### src/rtl/rtr_out_alloc.sv
// rtr_out_alloc: round-robin switch allocator with per-VC packet ownership for one output port
module rtr_out_alloc #(
    parameter int NPORT = 5,
    parameter int NVC   = 2,
    parameter int PTRW  = 3
) (
    input  logic             clk,
    input  logic             rst,
    input  logic [NPORT-1:0] req_i,
    input  logic [NPORT-1:0] req_vc_i,
    input  logic [NPORT-1:0] req_tail_i,
    input  logic [NVC-1:0]   dn_rdy_i,
    input  logic [NVC-1:0]   dn_lck_i,
    output logic [NPORT-1:0] gnt_o,
    output logic             gnt_vld_o,
    output logic             gnt_vc_o,
    output logic [NVC-1:0]   vc_busy_o,
    output logic [PTRW-1:0]  vc_owner0_o,
    output logic [PTRW-1:0]  vc_owner1_o
);

    localparam logic IDLE = 1'b0;
    localparam logic BUSY = 1'b1;

    logic [PTRW-1:0]  ptr_q, ptr_d;
    logic [NVC-1:0]   busy_q, busy_d;
    logic [PTRW-1:0]  own0_q, own0_d, own1_q, own1_d;
    logic [NPORT-1:0] elig;
    logic             found, gvc, gtail;
    logic [PTRW-1:0]  gidx;

    // A port may proceed if its VC has room and it either owns the VC or may claim an unlocked idle one
    always_comb begin
        elig = '0;
        for (int p = 0; p < NPORT; p++) begin
            logic            v;
            logic [PTRW-1:0] own;
            v = req_vc_i[p];
            own = v ? own1_q : own0_q;
            elig[p] = req_i[p] & dn_rdy_i[v] & ((busy_q[v] == BUSY) ? (own == PTRW'(p)) : ~dn_lck_i[v]);
        end
    end

    // First eligible port in search order ptr, ptr+1, ... wrapping at NPORT wins
    always_comb begin
        found = 1'b0;
        gidx = '0;
        for (int k = 0; k < NPORT; k++) begin
            logic [PTRW:0] s;
            s = {1'b0, ptr_q} + (PTRW+1)'(k);
            if (s >= (PTRW+1)'(NPORT)) s = s - (PTRW+1)'(NPORT);
            if (!found && elig[s[PTRW-1:0]]) begin
                found = 1'b1;
                gidx = s[PTRW-1:0];
            end
        end
    end

    assign gnt_o       = found ? NPORT'(1) << gidx : '0;
    assign gnt_vld_o   = found;
    assign gvc         = found & req_vc_i[gidx];
    assign gtail       = req_tail_i[gidx];
    assign gnt_vc_o    = gvc;
    assign vc_busy_o   = busy_q;
    assign vc_owner0_o = own0_q;
    assign vc_owner1_o = own1_q;

    // Advance pointer past the winner; a VC changes state only when a head claims or a tail releases it
    always_comb begin
        ptr_d = ptr_q;
        busy_d = busy_q;
        own0_d = own0_q;
        own1_d = own1_q;
        if (found) begin
            ptr_d = (gidx == PTRW'(NPORT-1)) ? '0 : gidx + 1'b1;
            if (busy_q[gvc] == gtail) begin
                busy_d[gvc] = gtail ? IDLE : BUSY;
                if (gvc) own1_d = gtail ? '0 : gidx;
                else own0_d = gtail ? '0 : gidx;
            end
        end
    end

    // State registers with synchronous reset that aborts any packet in flight
    always_ff @(posedge clk) begin
        if (rst) begin
            ptr_q <= '0;
            busy_q <= '0;
            own0_q <= '0;
            own1_q <= '0;
        end else begin
            ptr_q <= ptr_d;
            busy_q <= busy_d;
            own0_q <= own0_d;
            own1_q <= own1_d;
        end
    end

endmodule
### config.mk
export PLATFORM = ihp-sg13g2
export DESIGN_NAME = rtr_out_alloc
export DESIGN_NICKNAME = d
export VERILOG_FILES = /design/src/rtl/rtr_out_alloc.sv
export SDC_FILE = /design/constraint.sdc
export NUM_CORES = 1
export LEC_CHECK = 0
export ABC_AREA = 1
export BUFFER_PORTS_ARGS = -buffer_cell sg13g2_buf_2
export CAP_MARGIN = 20
export CORE_MARGIN = 22
export CORE_UTILIZATION = 32
export CTS_CLUSTER_DIAMETER = 200
export DETAILED_ROUTE_END_ITERATION = 6
export GPL_TIMING_DRIVEN = 1
export REMOVE_ABC_BUFFERS = 1
export SETUP_SLACK_MARGIN = 0.05
export SLEW_MARGIN = 15
export SYNTH_ARGS = -nofsm -noshare
export SYNTH_HDL_FRONTEND = slang
export SYNTH_SLANG_ARGS = --single-unit
### constraint.sdc
create_clock -name clk -period 4.2 [get_ports clk]
set_clock_uncertainty 0.2 [all_clocks]
set_input_delay 0.84 -clock clk [delete_from_list [all_inputs] [get_ports clk]]
set_output_delay 0.84 -clock clk [all_outputs]
set_load 0.01 [all_outputs]
After elaboration in Yosys (flattened, before gate mapping)
Index checks and enable logic that the tools add are counted.
W data, S select, Z words.
{"block": "totals", "regBits": 11, "elab_cells": 147}
{"block": "classes", "addsub": 10, "n_eq_ne": 6, "reduce_logical": 13, "mux": 78, "n_bitwise": 17, "n_lt_le_gt_ge": 18, "shifts": 1}
{"op": "$mux W1", "count": 51}
{"op": "$mux W3", "count": 17}
{"op": "$lt A3 B4 Y1 const B", "count": 6}
{"op": "$bmux W1 S3", "count": 7}
{"op": "$ge A4 B3 Y1 const B", "count": 4}
{"op": "$sub A3 B3 Y3 const B", "count": 5}
{"op": "$lt A1 B2 Y1 const B", "count": 6}
{"op": "$and A1 B1 Y1", "count": 11}
{"op": "$add A3 B2 Y4 const B", "count": 2}
{"op": "$eq A3 B2 Y1 const B", "count": 2}
{"op": "$eq A3 B3 Y1 const B", "count": 2}
{"op": "$not A1 Y1", "count": 6}
{"op": "$reduce_and A3 Y1", "count": 2}
{"op": "$logic_and A1 B1 Y1", "count": 5}
{"op": "$mux W5", "count": 1}
{"op": "$shl A1 B3 Y5 const A", "count": 1}
{"op": "$add A3 B1 Y4 const B", "count": 1}
{"op": "$add A3 B3 Y4 const B", "count": 1}
{"op": "$logic_not A1 Y1", "count": 4}
{"op": "$add A3 B1 Y3 const B", "count": 1}
{"op": "$eq A3 B1 Y1 const B", "count": 1}
{"op": "$ge A3 B3 Y1 const B", "count": 1}
{"op": "$logic_not A3 Y1", "count": 1}
{"op": "$bwmux W2", "count": 1}
{"op": "4 further kinds", "count": 4}

Logic depth before layout (Yosys ltp)
Gate-level depths: netlist of run 1.
{"block": "logic_depth", "ltp_word": 28, "depth_mapped": 31, "mapped_depth_nobuf": 31}

Worst setup path after synthesis of run 1
Ideal clock, no wire load.
{"block": "synth_path", "path_kind": "input-to-output", "from": "in dn_lck_i[1]", "to": "out gnt_vc_o", "path_buffers": 0, "arrival_time_ps": 2222, "slack_ps": 938, "path_stages": 22, "cell_sequence": "nand2b_2 > nand2_1 > nand2_1 > a21oi_1 > nand2_2 > nand2_1 > nand2_2 > nand3_1 > nand2_2 > nand2_1 > nand2_1 > nand2_1 > nand2_2 > inv_1 > nand2_2 > nor2_2 > nand2_2 > a21oi_1 > nand2_1 > nand2_2 > nand2_2 > inv_1"}
{"block": "synth_between", "elab_chain_cells": 23}
{"item": "from (decl)", "line": "13", "source": "input logic [NVC-1:0] dn_lck_i,"}
{"item": "$mux W1 (implied by the code) (2 in a row)", "line": "40", "source": "elig[p] = req_i[p] & dn_rdy_i[v] & ((busy_q[v] == BUSY) ? (own == PTRW'(p)) : ~dn_lck_i[v]);"}
{"item": "$not A1 Y1", "line": "40"}
{"item": "$mux W1", "line": "40"}
{"item": "$and A1 B1 Y1", "line": "40"}
{"item": "$bmux W1 S3", "line": "52", "source": "if (!found && elig[s[PTRW-1:0]]) begin"}
{"item": "$mux W1 (implied by the code)", "line": "52"}
{"item": "$mux W1", "line": "52"}
{"item": "$logic_not A1 Y1", "line": "52"}
{"item": "(+6 left out)"}
{"item": "$logic_and A1 B1 Y1", "line": "52"}
{"item": "$mux W1", "line": "52"}
{"item": "$logic_not A1 Y1", "line": "52"}
{"item": "$logic_and A1 B1 Y1", "line": "52"}
{"item": "$mux W3", "line": "52"}
{"item": "$bmux W1 S3", "line": "61", "source": "assign gvc = found & req_vc_i[gidx];"}
{"item": "$mux W1 (implied by the code)", "line": "61"}
{"item": "$and A1 B1 Y1 *", "line": "61"}
{"item": "to (decl)", "line": "16", "source": "output logic gnt_vc_o,"}
Mark *: on every way between the ends. The rest lies on a longest branch, timed or not. The select of a mux whose other input is x is not followed.

Final worst setup path of run 1
Ends and elaborated chain as after synthesis.

==> results of run 1 <==
==> flip-flops by register name (all words and copies together) (netlist names) <==
name and count:
ptr_q 3, vc_busy_o 2, vc_owner0_o 3, vc_owner1_o 3
==> synthesized netlist by cell type (all sizes together) <==
library cell / n
nor3: 5
nor2b: 8
nor2: 48
or2: 1
dfrbpq: 11
nand2: 97
o21ai: 10
a21oi: 24
tiehi: 1
and2: 2
a22oi: 2
inv: 42
nand4: 3
nand2b: 8
nand3: 30
==> worst paths after layout <==
kind / start / endpoint / slack, ns / cells past startpoint
worst min-delay path: vc_owner0_o[2]$_SDFFE_PP0P_ / vc_owner0_o[2]$_SDFFE_PP0P_ / 0.14 / 2
worst min register to register: vc_owner0_o[2]$_SDFFE_PP0P_ / vc_owner0_o[2]$_SDFFE_PP0P_ / 0.14 / 2
worst max register to register: ptr_q[2]$_SDFFE_PP0P_ / vc_owner0_o[0]$_SDFFE_PP0P_ / 1.38 / 22
worst max-delay path: dn_lck_i[1] / gnt_vc_o / 0.48 / 22
==> cells by family after synthesis <==
| group | synth area share (%) |
|---|---|
| simple gates | 59.8 |
| buf+inv | 8.82 |
| other cells | 0.252 |
| compound gates | 12.4 |
| flops | 18.7 |
==> cell usage in the layout, fill, tap and decap left out <==
| master | count |
|---|---|
| nand2_1 | 79 |
| inv_1 | 35 |
| nor2_1 | 35 |
| buf_2 | 35 |
| nand3_1 | 30 |
| a21oi_1 | 19 |
| nand2_2 | 18 |
| nor2_2 | 13 |
| dfrbpq_1 | 11 |
| tiehi | 11 |
| o21ai_1 | 10 |
| nand2b_1 | 6 |
| inv_2 | 5 |
| nor2b_2 | 5 |
| a21oi_2 | 5 |
| nor3_1 | 4 |
| inv_4 | 3 |
| nand4_1 | 3 |
| nor2b_1 | 3 |
| buf_4 | 3 |
| nand2b_2 | 2 |
| a22oi_1 | 2 |
| and2_1 | 2 |
| nor3_2 | 1 |
| or2_1 | 1 |
==> metal layers <==
layer	part of all wire, %	up-vias	global-route usage (%)
Metal5	0	-	0
Metal4	1.9	0	0
Metal1	-	1017	-
Metal2	50	807	11.5
Metal3	48	27	7.83
==> per-stage QoR <==
| stage | utilization, % | cell area (um^2) | cells | setup WS, ns | hold WS (ns) |
|---|---|---|---|---|---|
| 5_1_grt | 38.7 | 3320 | 341 | 0.289 | 0.171 |
| 2_1_floorplan | - | 2950 | 302 | 0.938 | 0.122 |
| 4_1_cts | 38.7 | 3320 | 341 | 0.486 | 0.144 |
| 6_report | 38.7 | 3320 | 341 | 0.484 | 0.135 |
| 3_5_place_dp | 38.1 | 3270 | 337 | 0.489 | 0.130 |
| 3_3_place_gp | 38.1 | 3270 | 337 | 0.486 | 0.134 |
==> worst register-to-register path, delay by kind of cell (launching register included) <==
family | cells | stage delay [ns]
flops | 1 | 0.29
buf+inv | 2 | 0.13
simple gates | 17 | 1.69
compound gates | 3 | 0.39
==> layout make-up <==
class | count | area [um^2]
Sequential cell | 11 | 539
Clock buffer | 3 | 43.5
Tie cell | 11 | 79.8
Clock inverter | 1 | 5.44
Inverter | 42 | 254
Timing Repair Buffer | 35 | 318
Fill cell | 600 | 5260
Multi-Input combinational cell | 238 | 2080
==> flow_metrics.py, run 1 <==
metrics = {
    "outcome": {
        "status": "complete, no violations",
    },
    "sta": {
        "finalSetupViolations": 0,
        "rsz0062_at_grt": "false",
        "maxSlewHeadroom_pct": 88.5,
        "post-route-min-period_ns": 3.72,
        "drv_fanout": 0,
        "fin_tns_setup_ns": 0,
        "worst_slew_pin_slew_ns": 0.288,
        "fmax_mhz": 269,
        "finalHoldViolCount": 0,
        "report.final.slew_viol_count": 0,
        "period_share_pct": 88.5,
    },
    "hold_path": {
        "hold_class": "flop to flop",
    },
    "route": {
        "drt_drc_violations_left": 0,
        "routed-wl-metal4_um": 129,
        "wl_per_cell_um": 19.6,
        "initialDrtViolationCount": 50,
        "drt_first_pass_iters": 4,
        "wl_metal2_mm": 3.37,
        "vias_per_cell": 5.43,
        "wirelength_mm": 6.69,
        "wl_metal3_mm": 3.19,
        "dr_total_vias": 1851,
        "ant_nets": 0,
    },
    "clocking": {
        "postCtsHoldBufs": 0,
        "ctsResizeCount": 0,
        "cts_buffer_depth": 2,
        "cts_setup_buffers": 0,
        "cts_buffers": 3,
        "clk_latency_ns": 0.17,
        "h-tree-depth": 1,
        "clock_sinks": 11,
        "clk_pin_slew_ns": 0.05,
        "cts_root_buf": "buf_4",
        "cts_tree": "done",
    },
    "die": {
        "num_rows": 24,
        "initial_utilization_pct": 33.6,
        "taps": 0,
        "die_h_um": 139,
        "die_w_um": 139,
        "core_area_um2": 8580,
        "dieArea_um2": 19300,
        "io_pins": 36,
    },
    "synth": {
        "avgSynthCellArea_um2": 9.87,
        "syn_inst": 292,
        "synth_area_leader_cell": "nand2_1",
        "ys_ff_latch": 11,
        "yosysWarnings": 1,
        "yosysTopAreaCellShare_pct": 19.9,
        "synth_cell_type_count": 23,
        "synthTopCellsByArea": "nand2_1 20%, dfrbpq_1 19%, nand3_1 9.4%, nor2_1 8.8%, nand2_2 6.8%",
        "yosysSeqAreaShare_pct": 18.7,
        "netlist_area_um2": 2880,
    },
    "critical_path": {
        "cp_common_cell": "nand2_1",
        "slowest_stage": "nor2_2",
        "path_buf_inv": 3,
        "path_cells": "buf_2 > nand2b_2 > o21ai_1 > nand2b_1 > nand2_1 > nand2_1 > nand2_1 > nand2_1 > nand3_1 > nand2_2 > nand3_1 > nor2_2 > nand2_2 > nand2_1 > nor2_2 > nand2_2 > a21oi_1 > nand2_1 > nand2_2 > nand2_2 > inv_1 > buf_2",
        "crit_path_start_kind": "input port",
        "cp_max_fo": 8,
        "criticalPathCategory": "input port to primary output",
        "required_ns": 3.16,
        "critical-path-top-delay-family": "simple AND/OR/NAND/NOR gates",
        "arrival_ns": 2.68,
        "endpoint_kind": "primary output",
        "max_stage_delay_ns": 0.16,
    },
    "global_route": {
        "grt_pass1_wl_mm": 10.7,
        "track_usage_pct": 4.72,
        "grt_max_degree": 9,
        "grt_pass1_vias": 1883,
        "grt_overflow": 0,
        "antenna_found_initial": 0,
    },
    "placed_design": {
        "routabilityCongestion": 0.496,
        "port_buffers": 35,
        "place_hpwl_mm": 5.73,
    },
    "final_layout": {
        "syn2layout_area_growth_pct": 15.2,
        "drive_gt1_share_pct": 26.4,
        "fin_nets": 363,
        "num_antenna_cells": 0,
    },
    "flow_run": {
        "maxCapViolCount": 0,
    },
}
Power of run 1 is not shown: default switching activity piles up to over one toggle a cycle in this logic, so the estimate is an artifact.
==> inputs of run 2 (changes only) <==
--- a/config.mk
+++ b/config.mk
@@ -8,11 +8,14 @@
 export ABC_AREA = 1
 export BUFFER_PORTS_ARGS = -buffer_cell sg13g2_buf_2
 export CAP_MARGIN = 20
+export CELL_PAD_IN_SITES_DETAIL_PLACEMENT = 0
+export CELL_PAD_IN_SITES_GLOBAL_PLACEMENT = 1
 export CORE_MARGIN = 22
 export CORE_UTILIZATION = 32
 export CTS_CLUSTER_DIAMETER = 200
 export DETAILED_ROUTE_END_ITERATION = 6
 export GPL_TIMING_DRIVEN = 1
+export PLACE_DENSITY_LB_ADDON = 0.1
 export REMOVE_ABC_BUFFERS = 1
 export SETUP_SLACK_MARGIN = 0.05
 export SLEW_MARGIN = 15
==> flow_metrics.py, run 2 (same netlist as run 1, synthesis figures left out) <==
metrics = {
    "sta": {
        "finalHoldViolCount": 0,
        "period_share_pct": 90.4,
        "drv_fanout": 0,
        "post-route-min-period_ns": 3.80,
        "rsz0062_at_grt": "false",
        "fin_tns_setup_ns": 0,
        "maxSlewHeadroom_pct": 88.3,
        "report.final.slew_viol_count": 0,
        "hold_ws_ns": 0.145,
        "fmax_mhz": 263,
        "finalSetupViolations": 0,
        "worst_slew_pin_slew_ns": 0.293,
    },
    "clocking": {
        "cts_buffer_depth": 2,
        "clock_sinks": 11,
        "postCtsHoldBufs": 0,
        "ctsResizeCount": 0,
        "h-tree-depth": 1,
        "clk_latency_ns": 0.18,
        "cts_root_buf": "buf_4",
        "clk_pin_slew_ns": 0.05,
        "cts_tree": "done",
        "cts_setup_buffers": 0,
        "cts_buffers": 3,
    },
    "route": {
        "ant_nets": 0,
        "wl_metal2_mm": 3.28,
        "drt_first_pass_iters": 5,
        "initialDrtViolationCount": 101,
        "routed-wl-metal4_um": 55,
        "wl_per_cell_um": 20.9,
        "drt_drc_violations_left": 0,
        "dr_total_vias": 1879,
        "vias_per_cell": 5.51,
        "wl_metal3_mm": 3.77,
        "wirelength_mm": 7.12,
    },
    "critical_path": {
        "criticalPathCategory": "input port to primary output",
        "rr_startpoint": "vc_busy_o[1]$_SDFFE_PP0P_",
        "crit_path_start_kind": "input port",
        "cp_max_fo": 8,
        "required_ns": 3.16,
        "rrSetupSlack_ns": 1.31,
        "endpoint_kind": "primary output",
        "arrival_ns": 2.76,
        "reg2reg_depth": 24,
        "r2r_end": "vc_owner0_o[0]$_SDFFE_PP0P_",
    },
    "outcome": {
        "status": "complete, no violations",
    },
    "placed_design": {
        "dp_cells": 337,
        "port_buffers": 35,
        "place_hpwl_mm": 6.17,
        "routabilityCongestion": 0.519,
    },
    "final_layout": {
        "nFillCells": 637,
        "syn2layout_area_growth_pct": 15.2,
        "finalNonFillerCells": 341,
        "drive_gt1_share_pct": 26.4,
        "final-seq-area_um2": 539,
        "layout_common_cells": "79 x nand2_1, 35 x inv_1, 35 x nor2_1, 35 x buf_2, 30 x nand3_1",
        "num_antenna_cells": 0,
        "mostFrequentLayoutCell": "nand2_1",
        "multi_input_area_um2": 2080,
        "fin_nets": 363,
    },
    "die": {
        "io_pins": 36,
        "initial_utilization_pct": 33.6,
        "num_rows": 24,
        "taps": 0,
        "die_h_um": 139,
        "die_w_um": 139,
        "core_area_um2": 8580,
        "dieArea_um2": 19300,
    },
    "hold_path": {
        "worst_hold_path.num_cells": 2,
        "hold_path_end": "vc_owner0_o[2]$_SDFFE_PP0P_",
        "hold_class": "flop to flop",
        "min_from": "vc_owner0_o[2]$_SDFFE_PP0P_",
    },
    "global_route": {
        "grt_overflow": 0,
        "track_usage_pct": 5.09,
        "antenna_found_initial": 0,
        "grt_pass1_vias": 1895,
        "grt_max_degree": 9,
        "grt_pass1_wl_mm": 11.2,
    },
    "flow_run": {
        "maxCapViolCount": 0,
    },
}
[run 2: stage by stage]
step           utilization, %  setup WS (ns)  area, um^2
3_5_place_dp             38.1          0.428        3270
5_1_grt                  38.7          0.240        3320
4_1_cts                  38.7          0.420        3320
6_report                 38.7          0.401        3320
2_1_floorplan               -          0.938        2950
3_3_place_gp             38.1          0.422        3270
[run 2: area by class of cell]
type / instances / share of cell area, %
clock inverters: 1 / 0.164
flip-flops and latches: 11 / 16.2
repair buffers: 35 / 9.56
inverters: 42 / 7.65
multi-input cells: 238 / 62.7
tie cells: 11 / 2.40
clock buffers: 3 / 1.31
[run 2: metal layers]
| layer | track usage, % | vias to the layer above | share of wire, % |
|---|---|---|---|
| Metal4 | 0 | 2 | 0.77 |
| Metal5 | 0 | - | 0.20 |
| Metal2 | 10.7 | 843 | 46 |
| Metal3 | 9.69 | 19 | 53 |
| Metal1 | - | 1015 | - |
[run 2: worst max path at each step]
stage,slack (ns),cells past startpoint,start,end
floorplan,0.94,22,dn_lck_i[1],gnt_vc_o
CTS,0.42,24,dn_lck_i[1],gnt_vc_o
global route,0.24,22,dn_lck_i[1],gnt_vc_o
global placement,0.42,22,dn_lck_i[1],gnt_vc_o
detailed placement,0.43,24,dn_lck_i[1],gnt_vc_o
finish,0.40,24,dn_lck_i[1],gnt_vc_o
[run 2: critical path: stages]
cell and delay, ns:
buf_2 0.06, nand2b_2 0.12, o21ai_1 0.06, nand2b_1 0.09, nand2_1 0.05, nand2_1 0.15, nand2_1 0.07, nand2_1 0.09
nand3_1 0.07, nand2_2 0.12, nand2_1 0.09, nand2_1 0.06, nand2_1 0.05, nand2_2 0.06, inv_1 0.05, nand2_2 0.05
nor2_2 0.13, nand2_2 0.10, a21oi_1 0.08, nand2_1 0.07, nand2_2 0.06, nand2_2 0.07, inv_1 0.08, buf_2 0.10
Power of run 2 is left out for the same reason.
==> inputs of run 3 (changes only) <==
--- a/config.mk
+++ b/config.mk
@@ -11,10 +11,11 @@
 export CELL_PAD_IN_SITES_DETAIL_PLACEMENT = 0
 export CELL_PAD_IN_SITES_GLOBAL_PLACEMENT = 1
 export CORE_MARGIN = 22
-export CORE_UTILIZATION = 32
+export CORE_UTILIZATION = 30
+export CTS_BUF_LIST = sg13g2_buf_16
 export CTS_CLUSTER_DIAMETER = 200
 export DETAILED_ROUTE_END_ITERATION = 6
-export GPL_TIMING_DRIVEN = 1
+export GPL_TIMING_DRIVEN = 0
 export PLACE_DENSITY_LB_ADDON = 0.1
 export REMOVE_ABC_BUFFERS = 1
 export SETUP_SLACK_MARGIN = 0.05
==> flow_metrics.py, run 3 (same netlist as run 1, synthesis figures left out) <==
metrics = {
    "global_route": {
        "grt_pass1_vias": 1903,
        "grt_max_degree": 9,
        "grt_pass1_wl_mm": 11.3,
        "antenna_found_initial": 0,
        "grt_overflow": 0,
        "track_usage_pct": 5.05,
    },
    "clocking": {
        "clk_pin_slew_ns": 0.02,
        "cts_setup_buffers": 0,
        "cts_buffer_depth": 2,
        "h-tree-depth": 1,
        "cts_buffers": 3,
        "postCtsHoldBufs": 0,
        "clk_latency_ns": 0.12,
        "cts_root_buf": "buf_16",
        "cts_tree": "done",
        "ctsResizeCount": 0,
        "clock_sinks": 11,
    },
    "route": {
        "ant_nets": 0,
        "wl_per_cell_um": 21.4,
        "wirelength_mm": 7.30,
        "vias_per_cell": 5.36,
        "initialDrtViolationCount": 76,
        "dr_total_vias": 1829,
        "drt_first_pass_iters": 4,
        "drt_drc_violations_left": 0,
    },
    "critical_path": {
        "slowest_stage": "nand2_1",
        "cp_common_cell": "nand2_1",
        "arrival_ns": 2.74,
        "required_ns": 3.16,
        "crit_path_start_kind": "input port",
        "cp_max_fo": 8,
        "path_cells": "buf_2 > nand2b_2 > o21ai_1 > nand2b_1 > nand2_1 > nand2_1 > nand2_1 > nand2_1 > nand3_1 > nand2_2 > nand2_1 > nor2_1 > nor2b_1 > nand2_1 > nor2_1 > nand2_1 > nand3_1 > nand2_1 > nor2b_2 > nand2_2 > nand2_2 > inv_1 > buf_2",
        "max_stage_delay_ns": 0.17,
        "criticalPathCategory": "input port to primary output",
        "endpoint_kind": "primary output",
    },
    "flow_run": {
        "maxCapViolCount": 0,
    },
    "die": {
        "taps": 0,
        "dieArea_um2": 20200,
        "io_pins": 36,
        "core_area_um2": 9250,
        "initial_utilization_pct": 31.1,
        "die_w_um": 142,
        "die_h_um": 142,
        "num_rows": 25,
    },
    "sta": {
        "fmax_mhz": 264,
        "post-route-min-period_ns": 3.78,
        "finalHoldViolCount": 0,
        "maxSlewHeadroom_pct": 87.9,
        "drv_fanout": 0,
        "rsz0062_at_grt": "false",
        "period_share_pct": 90.0,
        "finalSetupViolations": 0,
        "report.final.slew_viol_count": 0,
        "fin_tns_setup_ns": 0,
        "worst_slew_pin_slew_ns": 0.302,
    },
    "final_layout": {
        "mostFrequentLayoutCell": "nand2_1",
        "post-route-util_pct": 36.9,
        "num_antenna_cells": 0,
        "syn2layout_area_growth_pct": 18.5,
        "layout_common_cells": "79 x nand2_1, 35 x inv_1, 35 x nor2_1, 35 x buf_2, 30 x nand3_1",
        "drive_gt1_share_pct": 26.4,
        "fin_nets": 363,
    },
    "outcome": {
        "status": "complete, no violations",
    },
    "placed_design": {
        "place_hpwl_mm": 6.25,
        "routabilityCongestion": 0.514,
        "port_buffers": 35,
    },
    "hold_path": {
        "hold_class": "flop to flop",
    },
}
-- run 3: cell types whose count changed in the layout (fill, tap and decap cells not counted) --
cell / previous run / this run
buf_16: 0 / 3
buf_4: 3 / 0
-- run 3: critical path: cells and delay by family --
| family | cells | cell delay, ns |
|---|---|---|
| buffers and inverters | 3 | 0.22 |
| and+or+nand+nor | 19 | 1.60 |
| AOI/OAI and AO/OA | 1 | 0.07 |
-- run 3: per-stage QoR --
step | setup slack, ns | instance area (um^2) | std cells | hold WS [ns]
6_report | 0.418 | 3410 | 341 | 0.127
5_1_grt | 0.167 | 3410 | 341 | 0.157
4_1_cts | 0.401 | 3410 | 341 | 0.136
3_5_place_dp | 0.413 | 3270 | 337 | 0.130
3_3_place_gp | 0.390 | 3270 | 337 | 0.123
2_1_floorplan | 0.938 | 2950 | 302 | 0.122
-- run 3: worst paths after layout --
kind | startpoint | end | slack [ns] | depth (start not counted)
worst min register to register | vc_owner0_o[2]$_SDFFE_PP0P_ | vc_owner0_o[2]$_SDFFE_PP0P_ | 0.13 | 2
worst max-delay path | dn_lck_i[1] | gnt_vc_o | 0.42 | 23
worst min-delay path | vc_owner0_o[2]$_SDFFE_PP0P_ | vc_owner0_o[2]$_SDFFE_PP0P_ | 0.13 | 2
worst max register to register | vc_busy_o[1]$_SDFFE_PP0P_ | vc_owner1_o[2]$_SDFFE_PP0P_ | 1.34 | 25
-- run 3: final cells by class --
type / count / area, um^2
timing repair buffer: 35 / 318
fill: 671 / 5840
sequential: 11 / 539
multi-input combinational: 238 / 2080
tie: 11 / 79.8
clock inverter: 1 / 5.44
clock buffer: 3 / 136
inverter: 42 / 254
-- run 3: per-layer routing --
layer,GRT usage (%),routed length [um],vias to the layer above
Metal4,0,24,0
Metal1,-,-,1013
Metal3,9.36,3800,10
Metal5,0,0,-
Metal2,11.0,3470,806
Power of run 3 is left out for the same reason.
